===== src/rtl/i2c_master_arbiter.sv =====
// Round-robin arbiter that shares one i2c_master among NUM_REQ requesters and
// detects transaction end from the bus lines. Define I2C_ARB_TIMEOUT_EN to add a watchdog.
module i2c_master_arbiter #(
    parameter int NUM_REQ        = 4,
    parameter int IDX_W          = $clog2(NUM_REQ),
    parameter int IDLE_CYCLES    = 4,
    parameter int TIMEOUT_CYCLES = 1024
) (
    input  logic                 clk,
    input  logic                 reset,
    input  logic [NUM_REQ-1:0]   req,
    input  logic [NUM_REQ-1:0]   req_rw,
    input  logic [7*NUM_REQ-1:0] req_addr,
    input  logic [8*NUM_REQ-1:0] req_wdata,
    input  logic                 bus_scl,
    input  logic                 bus_sda,
    output logic [NUM_REQ-1:0]   gnt,
    output logic [IDX_W-1:0]     gnt_id,
    output logic                 m_start,
    output logic                 m_stop,
    output logic                 m_rw,
    output logic [6:0]           m_addr,
    output logic [7:0]           m_wdata,
    output logic                 done,
    output logic                 err
);

    typedef enum logic [2:0] {
        S_IDLE,
        S_LAUNCH,
        S_WAIT_ACTIVE,
        S_WAIT_IDLE,
        S_DONE
    } state_t;

    state_t               state_q;
    logic [IDX_W-1:0]     ptr_q;
    logic [NUM_REQ-1:0]   gnt_q;
    logic [IDX_W-1:0]     gnt_id_q;
    logic                 m_start_q;
    logic                 m_stop_q;
    logic                 m_rw_q;
    logic [6:0]           m_addr_q;
    logic [7:0]           m_wdata_q;
    logic                 done_q;
    logic [3:0]           idle_q;
    logic [3:0]           idle_d;
    logic                 idle_hit;
    logic                 timeout;
    logic                 finish;

    logic [NUM_REQ-1:0]   rot;
    int                   pick_off;
    int                   pick_sum;
    logic                 pick_found;
    logic [IDX_W-1:0]     pick_idx;
    logic                 sel_rw;
    logic [6:0]           sel_addr;
    logic [7:0]           sel_wdata;

    // Rotate requests so bit 0 is the pointer; the lowest set bit is the winner.
    always_comb begin
        rot        = NUM_REQ'({req, req} >> ptr_q);
        pick_found = |req;
        pick_off   = 0;
        for (int i = NUM_REQ - 1; i >= 0; i--) begin
            if (rot[i]) pick_off = i;
        end
        pick_sum = int'(ptr_q) + pick_off;
        if (pick_sum >= NUM_REQ) pick_sum = pick_sum - NUM_REQ;
        pick_idx  = IDX_W'(pick_sum);
        sel_rw    = 1'b0;
        sel_addr  = 7'd0;
        sel_wdata = 8'd0;
        for (int i = 0; i < NUM_REQ; i++) begin
            if (pick_idx == IDX_W'(i)) begin
                sel_rw    = req_rw[i];
                sel_addr  = req_addr[7*i +: 7];
                sel_wdata = req_wdata[8*i +: 8];
            end
        end
    end

    assign idle_d   = (bus_scl && bus_sda) ? idle_q + 4'd1 : 4'd0;
    assign idle_hit = (idle_d == 4'(IDLE_CYCLES));
    assign finish   = ((state_q == S_WAIT_IDLE) && idle_hit) || timeout;

`ifdef I2C_ARB_TIMEOUT_EN
    localparam int WDOG_W = $clog2(TIMEOUT_CYCLES + 1);
    logic [WDOG_W-1:0] wdog_q;
    logic [WDOG_W-1:0] wdog_d;
    logic              err_q;

    assign wdog_d  = wdog_q + WDOG_W'(1);
    assign timeout = ((state_q == S_WAIT_ACTIVE) || (state_q == S_WAIT_IDLE)) &&
                     (wdog_d == WDOG_W'(TIMEOUT_CYCLES));
    assign err     = err_q;

    always_ff @(posedge clk or posedge reset) begin
        if (reset) begin
            wdog_q <= '0;
            err_q  <= 1'b0;
        end else begin
            err_q <= timeout;
            if (state_q == S_LAUNCH)
                wdog_q <= '0;
            else if ((state_q == S_WAIT_ACTIVE) || (state_q == S_WAIT_IDLE))
                wdog_q <= wdog_d;
        end
    end
`else
    assign timeout = 1'b0;
    assign err     = 1'b0;
`endif

    always_ff @(posedge clk or posedge reset) begin
        if (reset) begin
            state_q   <= S_IDLE;
            ptr_q     <= '0;
            gnt_q     <= '0;
            gnt_id_q  <= '0;
            m_start_q <= 1'b0;
            m_stop_q  <= 1'b0;
            m_rw_q    <= 1'b0;
            m_addr_q  <= 7'd0;
            m_wdata_q <= 8'd0;
            done_q    <= 1'b0;
            idle_q    <= 4'd0;
        end else begin
            m_start_q <= 1'b0;
            done_q    <= 1'b0;
            case (state_q)
                S_IDLE: begin
                    if (pick_found) begin
                        state_q   <= S_LAUNCH;
                        gnt_q     <= NUM_REQ'(1) << pick_idx;
                        gnt_id_q  <= pick_idx;
                        m_start_q <= 1'b1;
                        m_stop_q  <= 1'b1;
                        m_rw_q    <= sel_rw;
                        m_addr_q  <= sel_addr;
                        m_wdata_q <= sel_wdata;
                    end
                end
                S_LAUNCH: begin
                    state_q <= S_WAIT_ACTIVE;
                    idle_q  <= 4'd0;
                end
                S_WAIT_ACTIVE: begin
                    if (!bus_scl) state_q <= S_WAIT_IDLE;
                end
                S_WAIT_IDLE: begin
                    idle_q <= idle_d;
                end
                S_DONE: begin
                    state_q <= S_IDLE;
                end
                default: state_q <= S_IDLE;
            endcase
            // Normal completion and watchdog expiry share the same exit path.
            if (finish) begin
                state_q  <= S_DONE;
                done_q   <= 1'b1;
                gnt_q    <= '0;
                m_stop_q <= 1'b0;
                ptr_q    <= (gnt_id_q == IDX_W'(NUM_REQ - 1)) ? '0 : gnt_id_q + IDX_W'(1);
            end
        end
    end

    assign gnt     = gnt_q;
    assign gnt_id  = gnt_id_q;
    assign m_start = m_start_q;
    assign m_stop  = m_stop_q;
    assign m_rw    = m_rw_q;
    assign m_addr  = m_addr_q;
    assign m_wdata = m_wdata_q;
    assign done    = done_q;

endmodule


===== config.mk =====
export PLATFORM = asap7
export DESIGN_NAME = i2c_master_arbiter
export DESIGN_NICKNAME = d
export VERILOG_FILES = /design/src/rtl/i2c_master_arbiter.sv
export SDC_FILE = /design/constraint.sdc
export NUM_CORES = 1
export LEC_CHECK = 0
export BUFFER_PORTS_ARGS = -buffer_cell BUFx2_ASAP7_75t_R
export CAP_MARGIN = 20
export CORE_ASPECT_RATIO = 1.25
export CORE_UTILIZATION = 50
export CORNER = WC
export DETAILED_ROUTE_END_ITERATION = 16
export PLACE_DENSITY_LB_ADDON = 0.08
export SYNTH_ARGS = -nofsm -noshare
export SYNTH_HDL_FRONTEND = slang
export SYNTH_SLANG_ARGS = --single-unit

===== constraint.sdc =====
# times in ps, capacitances in fF
create_clock -name clk -period 470 [get_ports clk]
set_input_delay 47 -clock clk [delete_from_list [all_inputs] [get_ports clk]]
set_output_delay 47 -clock clk [all_outputs]
set_load 1 [all_outputs]

== After elaboration in Yosys (flattened, before gate mapping) ==
Cells that the tools add are included.

* Bits in registers: 34
* Word-level logic and storage cells: 73

* Add/sub/neg operators: 4
* Magnitude comparators: 1
* Equal/unequal tests: 11
* Shifts and indexed selects: 2
* Multiplexer cells: 33
* Reduce and logical (&&, ||, !) cells: 11

{| class="wikitable"
|+ Operators by type and width
! kind !! number
|-
| $mux W32 || 3
|-
| $add A3 B32 Y32 || 1
|-
| $ge A32 B4 Y1 const B || 1
|-
| $mux W8 || 4
|-
| $mux W7 || 4
|-
| $mux W4 || 4
|-
| $pmux W3 S4 || 1
|-
| $mux W1 || 10
|-
| $mux W3 || 3
|-
| $pmux W4 S2 || 1
|-
| $shr A8 B2 Y4 || 1
|-
| $eq A2 B2 Y1 const B || 3
|-
| $eq A3 B2 Y1 const B || 2
|-
| $mux W2 || 3
|-
| $ne A3 B3 Y1 const B || 2
|-
| $reduce_bool A2 Y1 || 3
|-
| $add A4 B1 Y4 const B || 1
|-
| $eq A4 B3 Y1 const B || 1
|-
| $reduce_and A2 Y1 || 2
|-
| $reduce_or A4 Y1 || 1
|-
| $shl A1 B2 Y4 const A || 1
|-
| $eq A3 B1 Y1 const B || 1
|-
| $logic_not A3 Y1 || 1
|-
| $reduce_and A3 Y1 || 1
|-
| other kinds (6) || 7
|}

== Logic depth before layout (Yosys ltp) ==
Gate-level depths: netlist of the first run.

* Depth in word-level cells: 13
* Gate-level depth with buffers: 8

== Least setup slack after synthesis of the first run ==
OpenSTA, ideal clock, no wires.

* Path type: reg-to-reg
* Start point: reg ptr_q[0]
* End point: reg m_rw_q (netlist: m_rw)
* Setup time: 34.0 ps
* Arrival: 374.9 ps
* Slack: 61.0 ps
* Cell stages (with the launch flop): 8
* Path buffers: 1
* Clock period less this slack: 409.0 ps
* Path through: DFFASRHQNx1 > INVx1 > AND3x1 > OA21x2 > BUFx2 > OA21x2 > OA21x2 > OA22x2

* Cells in the longest elaborated chain, start to end: 13
* Elaborated cells between the ends (all ways): 17

{| class="wikitable"
|+ RTL lines
! item !! RTL line !! text
|-
| start: declaration || 37 || <nowiki>logic [IDX_W-1:0] ptr_q;</nowiki>
|-
| start signal: assignment || 166 || <nowiki>ptr_q <= (gnt_id_q == IDX_W'(NUM_REQ - 1)) ? '0 : gnt_id_q + IDX_W'(1);</nowiki>
|-
| $shr A8 B2 Y4 || 63 || <nowiki>rot = NUM_REQ'({req, req} >> ptr_q);</nowiki>
|-
| $mux W2 || 67 || <nowiki>if (rot[i]) pick_off = i;</nowiki>
|-
| $mux W32 (3 in a row) || 67 ||
|-
| $add A3 B32 Y32 (*) || 69 || <nowiki>pick_sum = int'(ptr_q) + pick_off;</nowiki>
|-
| $ge A32 B4 Y1 / $sub A2 B1 Y2 (equally long branches) || 70 || <nowiki>if (pick_sum >= NUM_REQ) pick_sum = pick_sum - NUM_REQ;</nowiki>
|-
| $mux W2 (*) || 70 ||
|-
| $logic_not A2 Y1 || 76 || <nowiki>if (pick_idx == IDX_W'(i)) begin</nowiki>
|-
| $mux W1 (3 in a row) || 76 ||
|-
| $mux W1 (*) || 76 ||
|-
| end signal: assignment || 140 || <nowiki>m_rw_q <= sel_rw;</nowiki>
|-
| end: declaration || 42 || <nowiki>logic m_rw_q;</nowiki>
|}

Every way passes the cells marked *; elsewhere a longest branch is shown, timed or not.
A chain may end at the register's enable or synchronous reset.

== Final worst setup path of the first run ==
* Start point: reg ptr_q[0]
* End point: reg m_addr_q[2] (netlist: m_addr[2])

* Cells in the longest elaborated chain, start to end: 13
* Elaborated cells between the ends (all ways): 17

{| class="wikitable"
|+ RTL lines
! item !! RTL line !! text
|-
| $shr A8 B2 Y4 || 63 ||
|-
| $mux W2 || 67 ||
|-
| $mux W32 (3 in a row) || 67 ||
|-
| $add A3 B32 Y32 (*) || 69 ||
|-
| $ge A32 B4 Y1 / $sub A2 B1 Y2 (equally long branches) || 70 ||
|-
| $mux W2 (*) || 70 ||
|-
| $logic_not A2 Y1 || 76 ||
|-
| $mux W7 (3 in a row) || 76 ||
|-
| $mux W7 (*) || 76 ||
|-
| end signal: assignment || 141 || <nowiki>m_addr_q <= sel_addr;</nowiki>
|-
| end: declaration || 43 || <nowiki>logic [6:0] m_addr_q;</nowiki>
|}

Marked as above.

==> results of run 1 <==
[stage by stage]
stage	utilization	hold slack, ps
floorplan	-	74.35
global placement	0.6303	98.80
detailed placement	0.6303	98.20
CTS	0.6412	14.53
global route	0.6412	9.349
finish	0.6412	16.64
[final cells by class]
type                       count  share of cell area
timing repair buffer         106              0.1604
inverter                      42             0.03944
multi-input combinational    195              0.4446
sequential                    34              0.2641
clock inverter                 1            0.001793
clock buffer                   7             0.01524
tie                           35             0.03137
tap                           72             0.04302
[layer usage]
| layer | vias up | track usage |
|---|---|---|
| M4 | 53 | 0.02549 |
| M1 | 1256 | - |
| M3 | 223 | 0.2049 |
| M5 | 0 | 0.03600 |
| M6 | 0 | 0 |
| M2 | 1788 | 0.2081 |
| M7 | - | 0 |
[flip-flops by register name, indices dropped and copies added (netlist names), 2 cells and up]
name     flops
m_wdata      8
state_q      3
gnt_id       2
gnt          4
idle_q       4
m_addr       7
ptr_q        2
[report_power, final]
group	total, W	internal [W]	switching, W
Clock	0.0000461	0.0000220	0.0000241
Sequential	0.0000652	0.0000618	0.00000334
Combinational	0.0000807	0.0000434	0.0000369
Total	0.000192	0.000127	0.0000643
[worst min path at each step]
stage                          startpoint                     to  slack [ps]  cells after the start
floorplan                         bus_scl  idle_q[1]$_DFFE_PP0P_          74                      2
global placement    gnt_id[0]$_DFFE_PP0P_  gnt_id[0]$_DFFE_PP0P_          99                      1
detailed placement  gnt_id[0]$_DFFE_PP0P_  gnt_id[0]$_DFFE_PP0P_          98                      1
CTS                               bus_sda  idle_q[1]$_DFFE_PP0P_          15                      3
global route                      bus_sda  idle_q[1]$_DFFE_PP0P_           9                      3
finish                              reset      m_start$_DFF_PP0_          17                      2
[cell families (layout without fill, tap and decap cells)]
logic type,Yosys count,after routing,share of synthesized area
other,2,35,0.002238
AND/OR/NAND/NOR,59,59,0.1343
flip-flops,34,34,0.3297
AO/OA/AOI/OAI,135,135,0.4166
XOR/XNOR,1,1,0.004103
buffers and inverters,68,156,0.1130
[worst max-delay path, cell delays in order, from the launching register on]
cell and delay (ps):
DFFASRHQNx1 96, BUFx2 55, AND4x1 61, AO21x1 89, OA21x2 59, OR3x1 24
OA22x2 31
[cells in the mapped netlist, drive strengths merged]
cell       number  area [µm²]
OAI21           3      0.3499
INV            42       1.910
AND3           10      0.8748
OA22           16       2.333
AND2           10      0.8748
TIELO           1     0.04374
BUF            26       2.508
DFFASRHQN      34       12.89
NAND2           4      0.3499
NOR2            3      0.2624
AND4            3      0.3062
XOR2            1      0.1604
OR2             4      0.3499
OR4             3      0.3062
AOI21           2      0.2333
TIEHI           1     0.04374
AO32            3      0.3499
AO211           1      0.2333
OA31           14       3.062
AOI211          1      0.1750
OA21           68       6.940
AO22            1      0.1312
OA211           5      0.5832
AO21           20       1.750
AO221           1      0.1458
OR3            22       1.925
==> metrics.yaml, run 1 <==
crit_start: "ptr_q[0]$_DFFE_PP0P_"
maxCapViolCount: 0
finalWorstSetupSlack_ps: 26.71
dp_hpwl_um: 724.7
clk_pin_slew_ps: 53
m3WireLength_um: 454
total_power_w: 0.0001920
multiInputGateArea_um2: 21.70
start_util: 0.5136
layout_commonest_cell: "BUFx2"
clock_skew_ps: 7.510
wirelength_m2_um: 346
tritoncts: "built"
areaGrowthSynthToFinish_pct: 24.84
finalNetCount: 491
htree_levels: 2
clkSinkCount: 34
worst_pin_slew_ps: 236.2
top_layer: "M5"
overflow: 0
postCtsHoldBufs: 0
finalSetupViolCount: 0
nFillCells: 481
peakVddDrop_mv: 1.442
mostFrequentLayoutCells: "BUFx2 (108), OA21x2 (68), INVx1 (37)"
antennaDiodeCount: 0
io-pin-count: 98
grt_pass1_vias: 3099
fmax_mhz: 2256
rr_worst_depth: 6
tns_ps: 0
finalMaxSlewViolations: 0
stdcell_count: 492
drt_wl_total_um: 937
wl_per_cell_um: 1.904
final-seq-area_um2: 12.89
die_area_um2: 117.8
syn_area_um2: 39.09
ys_seq_elements: 34
clock_path_buffers: 2
vias: 3320
synthCells: 299
avgSynthCellArea_um2: 0.1307
rr_endpoint: "m_addr[2]$_DFFE_PP0P_"
fp.dieH_um: 11.89
criticalPathCategory: "register to register"
rows: 36
first_pass_iters: 2
reg2reg_from: "ptr_q[0]$_DFFE_PP0P_"
wl_m4_um: 84
yosysWarnings: 1
fp.coreArea_um2: 76.11
grt_max_degree: 35
die_w_um: 9.908
ctsResizeCount: 0
cp-start-kind: "register"
finalCritPeriodShare: 0.9432
fin_area_um2: 48.80
remaining_drc_errors: 0
drive_gt1_frac: 0.5667
holdCritPathClass: "input port to asynchronous set/reset pin"
required_ps: 523
cts_setup_buffers: 0
clk_latency_ps: 77
p_leak_nw: 530.6
fin_crit_ps: 443.3
power.density_mw_per_mm2: 3934
dr.first_iter.drc_count: 53
ys_seq_area_frac: 0.3297
reg2reg_slack_ps: 27
synth_cell_types: 32
numCtsBuffers: 5
dpl.cell_count: 484
clockRootBuffer: "BUFx2"
max-slew-margin-rel: 0.2618
grtUsageTotal: 0.09731
pre_cts_ws_ps: 35.24
hold_violations: 0
place_congestion: 0.5559
port_buffers: 96
arrival_ps: 496
endpoint_kind: "register"
worstPathMaxFanout: 14
place_area_um2: 47.97
detail-route-antenna-nets: 0
rsz0062_at_grt: "no"
endpoint: "m_addr[2]$_DFFE_PP0P_"
via_per_inst: 6.748
status: "completed"
grt_pass1_wl_um: 1448
No activity file was read; power rests on OpenSTA's default activity.
==> inputs of run 2 (changes only) <==
--- a/config.mk
+++ b/config.mk
@@ -8,7 +8,7 @@
 export BUFFER_PORTS_ARGS = -buffer_cell BUFx2_ASAP7_75t_R
 export CAP_MARGIN = 20
 export CORE_ASPECT_RATIO = 1.25
-export CORE_UTILIZATION = 50
+export CORE_UTILIZATION = 53
 export CORNER = WC
 export DETAILED_ROUTE_END_ITERATION = 16
 export PLACE_DENSITY_LB_ADDON = 0.08
==> run 2 against run 1 <==
Worst hold slack worse by 7.8 ps. Utilization is 3.1 points higher. Non-clock buffer count is 2 lower. Critical path type unchanged. Highest routed layer unchanged.
==> metrics.yaml, run 2 (same netlist as run 1, synthesis figures left out) <==
fmax_mhz: 2201
postCtsHoldBufs: 0
power.density_mw_per_mm2: 3774
start_util: 0.5433
rows: 35
clock_path_buffers: 2
largest_reg_flops: 8
clkSinkCount: 34
crit_buf_inv: 1
clock_skew_ps: 9.451
rsz0062_at_grt: "no"
numCtsBuffers: 5
areaGrowthSynthToFinish_pct: 23.76
tritoncts: "built"
vias: 3304
cts_setup_buffers: 0
grt_pass1_wl_um: 1497
clk_latency_ps: 81
wirelength_m2_um: 312
ctsResizeCount: 0
hold_slack_ps: 8.887
fin_crit_ps: 454.4
tns_ps: 0
io-pin-count: 98
layout_commonest_cell: "BUFx2"
crit_start: "ptr_q[0]$_DFFE_PP0P_"
required_ps: 524
max-slew-margin-rel: 0.2596
first_pass_iters: 2
finalSetupViolCount: 0
detail-route-antenna-nets: 0
holdCritPathClass: "input port to register"
finalNetCount: 489
hold_path.startpoint: "bus_sda"
p_leak_nw: 521.5
port_buffers: 96
worst_path_max_delay_cell: "DFFASRHQNx1"
endpoint_kind: "register"
clockRootBuffer: "BUFx2"
fp.coreArea_um2: 71.95
remaining_drc_errors: 0
dp_hpwl_um: 723.5
cp_cell_sequence: "BUFx2 -> AND4x1 -> AO21x1 -> OA21x2 -> OR3x1 -> OA22x2"
peakVddDrop_mv: 1.180
maxCapViolCount: 0
wl_m4_um: 107
arrival_ps: 508
hold_violations: 0
grt_pass1_vias: 3263
dr.first_iter.drc_count: 49
worstPathMaxFanout: 14
m3WireLength_um: 479
place_congestion: 0.5400
criticalPathCategory: "register to register"
die_w_um: 9.681
worst_pin_slew_ps: 236.9
stdcell_count: 488
cp-start-kind: "register"
wl_per_cell_um: 1.955
fp.dieH_um: 11.60
cpPeakStageDelay_ps: 98
finalCritPeriodShare: 0.9667
critPathTopFamily: "compound AO/OA/AOI/OAI gates"
die_area_um2: 112.3
dpl.cell_count: 480
status: "completed"
drive_gt1_frac: 0.5646
clk_pin_slew_ps: 60
htree_levels: 2
drt_wl_total_um: 954
overflow: 0
grtUsageTotal: 0.1050
mostFrequentLayoutCells: "BUFx2 (106), OA21x2 (68), INVx1 (37)"
utilization: 0.6723
grt_max_degree: 35
via_per_inst: 6.770
antennaDiodeCount: 0
reg2reg_from: "ptr_q[0]$_DFFE_PP0P_"
finalMaxSlewViolations: 0
run 2: per-stage QoR:
step / setup slack, ps / cell area [µm²] / total power, W
floorplan: 61.05 / 40.53 / 0.0001295
global placement: 30.27 / 47.76 / 0.0001467
detailed placement: 24.83 / 47.76 / 0.0001473
CTS: 21.38 / 48.38 / 0.0001832
global route: 2.475 / 48.38 / 0.0001892
finish: 15.63 / 48.38 / 0.0001826
run 2: where the power goes:
group          internal, W   total, W  leakage [nW]  switching [W]
combinational    0.0000431  0.0000809           434      0.0000373
clock            0.0000112  0.0000368          8.60      0.0000256
sequential       0.0000618  0.0000649          79.3     0.00000303
run 2: path summary, 6_finish.rpt:
kind | to | slack, ps | cells after the start
setup / recovery | m_addr[1]$_DFFE_PP0P_ | 16 | 6
hold / removal | idle_q[1]$_DFFE_PP0P_ | 9 | 3
setup reg to reg | m_addr[1]$_DFFE_PP0P_ | 16 | 6
hold reg to reg | gnt_id[0]$_DFFE_PP0P_ | 100 | 1
max in group asynchronous | gnt[2]$_DFFE_PP0P_ | 395 | 2
min in group asynchronous | m_start$_DFF_PP0_ | 15 | 2
run 2: routing by layer:
metal,track usage,vias up,part of all wire
M7,0,-,0
M6,0,0,0
M5,0.04004,0,0.058
M4,0.03121,54,0.11
M3,0.2259,247,0.50
M2,0.2122,1751,0.33
M1,-,1252,-
run 2: worst register-to-register path, stage by stage, from the launching register on:
cell	delay [ps]
DFFASRHQNx1	98
BUFx2	56
AND4x1	61
AO21x1	94
OA21x2	64
OR3x1	26
OA22x2	32
run 2: final cells by class:
cell class	count	area, µm²
fillers	434	23.58
multi-input cells	195	21.70
flip-flops and latches	34	12.89
repair buffers	104	7.684
well taps	70	2.041
inverters	42	1.925
tie cells	35	1.531
clock buffers	5	0.3645
clock inverters	3	0.2479
==> inputs of run 3 (changes only) <==
--- a/config.mk
+++ b/config.mk
@@ -12,6 +12,8 @@
 export CORNER = WC
 export DETAILED_ROUTE_END_ITERATION = 16
 export PLACE_DENSITY_LB_ADDON = 0.08
+export RECOVER_POWER = 50
+export SKIP_CTS_REPAIR_TIMING = 1
 export SYNTH_ARGS = -nofsm -noshare
 export SYNTH_HDL_FRONTEND = slang
 export SYNTH_SLANG_ARGS = --single-unit
==> run 3 against run 2 <==
The flow now finishes with violations (max-slew violations). Sequential share of layout area about the same. Power about the same. Flip-flop and latch count is the same. Fmax is the same. Global-route usage is the same. Worst hold slack stayed put. Non-clock buffer count did not move. Die area unchanged. Routed wire length is the same. Critical path depth is the same. Count of clock-buffer cells in the layout stayed put. First-iteration DRC count unchanged. Largest power group unchanged. Highest routed layer unchanged.
==> metrics.yaml, run 3 (same netlist as run 1, synthesis figures left out) <==
clock_skew_ps: 9.451
via_per_inst: 6.770
tns_ps: 0
power.share.switching: 0.3607
areaGrowthSynthToFinish_pct: 23.72
wirelength_m2_um: 312
die_w_um: 9.681
die_area_um2: 112.3
holdCritPathClass: "input port to register"
critPathTopFamily: "compound AO/OA/AOI/OAI gates"
switchingPower_w: 0.00006588
peakVddDrop_mv: 1.181
p_leak_nw: 521.1
drive_gt1_frac: 0.5622
finalMaxSlewViolations: 35
whs_path_depth: 3
fmax_mhz: 2201
fp.coreArea_um2: 71.95
required_ps: 524
first_pass_iters: 2
combPwrFrac: 0.443
tritoncts: "built"
port_buffers: 96
clockRootBuffer: "BUFx2"
seq_power_share: 0.356
place_congestion: 0.5400
grt_pass1_vias: 3263
finalNetCount: 489
m3WireLength_um: 479
htree_levels: 2
wl_m4_um: 107
grt_max_degree: 35
overflow: 0
finalCritPeriodShare: 0.9667
crit_buf_inv: 1
nFillCells: 435
grtUsageTotal: 0.1050
mostFrequentLayoutCells: "BUFx2 (106), OA21x2 (68), INVx1 (38)"
start_util: 0.5433
grt_pass1_wl_um: 1497
hold_path.startpoint: "bus_sda"
max-slew-margin-rel: -0.4585
antennaDiodeCount: 0
reg2reg_slack_ps: 16
cp-start-kind: "register"
arrival_ps: 508
clk_pin_slew_ps: 60
worst_pin_slew_ps: 466.7
io-pin-count: 98
criticalPathCategory: "register to register"
clockPowerShare: 0.201
rsz0062_at_grt: "no"
worst_hold_path.endpoint: "idle_q[1]$_DFFE_PP0P_"
dr.first_iter.drc_count: 49
clkSinkCount: 34
worstPathMaxFanout: 14
reg2reg_from: "ptr_q[0]$_DFFE_PP0P_"
worst_path_max_delay_cell: "DFFASRHQNx1"
violations: "max-slew violations"
place_area_um2: 47.76
maxCapViolCount: 0
fin_crit_ps: 454.4
clock_path_buffers: 2
rows: 35
cp_cell_sequence: "BUFx2 -> AND4x1 -> AO21x1 -> OA21x2 -> OR3x1 -> OA22x2"
intPower_w: 0.0001162
finalSetupViolCount: 0
drt_wl_total_um: 954
fp.dieH_um: 11.60
remaining_drc_errors: 0
detail-route-antenna-nets: 0
fin_area_um2: 48.36
rr_worst_depth: 6
vias: 3304
endpoint_kind: "register"
total_power_w: 0.0001826
largest_reg_flops: 8
layout_commonest_cell: "BUFx2"
wl_per_cell_um: 1.955
hold_violations: 0
rr_endpoint: "m_addr[1]$_DFFE_PP0P_"
cpPeakStageDelay_ps: 98
clk_latency_ps: 81
power.density_mw_per_mm2: 3776
status: "finished with violations"
top_layer: "M5"
dp_hpwl_um: 723.5
numCtsBuffers: 5
[run 3: changes by cell type in the layout (fill, tap and decap cells not counted)]
cell	previous run	this run
INVx2	4	3
INVx1	37	38
[run 3: per-layer routing]
| metal | up-vias | global-route usage |
|---|---|---|
| M5 | 0 | 0.04004 |
| M2 | 1751 | 0.2122 |
| M1 | 1252 | - |
| M3 | 247 | 0.2259 |
| M6 | 0 | 0 |
| M4 | 54 | 0.03121 |
| M7 | - | 0 |
[run 3: final cells by class]
cell class                      instances  area [µm²]  share of cell area
Multi-Input combinational cell        195       21.70              0.4486
Sequential cell                        34       12.89              0.2665
Timing Repair Buffer                  104       7.684              0.1589
Tap cell                               70       2.041             0.04221
Inverter                               42       1.910             0.03949
Tie cell                               35       1.531             0.03166
Clock buffer                            5      0.3645            0.007537
Clock inverter                          3      0.2479            0.005125
[run 3: how the worst max path moves through the flow]
stage	startpoint	end	slack, ps	cells past startpoint
after global placement	ptr_q[0]$_DFFE_PP0P_	m_wdata[6]$_DFFE_PP0P_	30	6
after global routing	ptr_q[0]$_DFFE_PP0P_	m_wdata[1]$_DFFE_PP0P_	2	6
after detailed placement	ptr_q[1]$_DFFE_PP0P_	m_addr[3]$_DFFE_PP0P_	25	6
after floorplan	ptr_q[0]$_DFFE_PP0P_	m_rw$_DFFE_PP0P_	61	7
after CTS	ptr_q[0]$_DFFE_PP0P_	m_addr[1]$_DFFE_PP0P_	21	6
final	ptr_q[0]$_DFFE_PP0P_	m_addr[1]$_DFFE_PP0P_	16	6
[run 3: worst register-to-register path, stage delays in order, from the launching register on]
cell	delay (ps)
DFFASRHQNx1	98
BUFx2	56
AND4x1	61
AO21x1	94
OA21x2	64
OR3x1	26
OA22x2	32
[run 3: through the flow]
step	util	cells	hold slack, ps	setup WS [ps]
2_1_floorplan	-	332	74.35	61.05
3_3_place_gp	0.6638	480	101.1	30.27
3_5_place_dp	0.6638	480	101.6	24.83
4_1_cts	0.6723	488	7.099	21.38
5_1_grt	0.6721	488	3.232	2.475
6_report	0.6721	488	8.887	15.63
[run 3: power by group through the flow]
stage	clock, W	combinational (W)	sequential, W
after floorplan	0	0.0000632	0.0000662
after global placement	0	0.0000801	0.0000666
after detailed placement	0	0.0000806	0.0000667
after CTS	0.0000373	0.0000810	0.0000650
after global routing	0.0000389	0.0000849	0.0000654
final	0.0000368	0.0000808	0.0000650
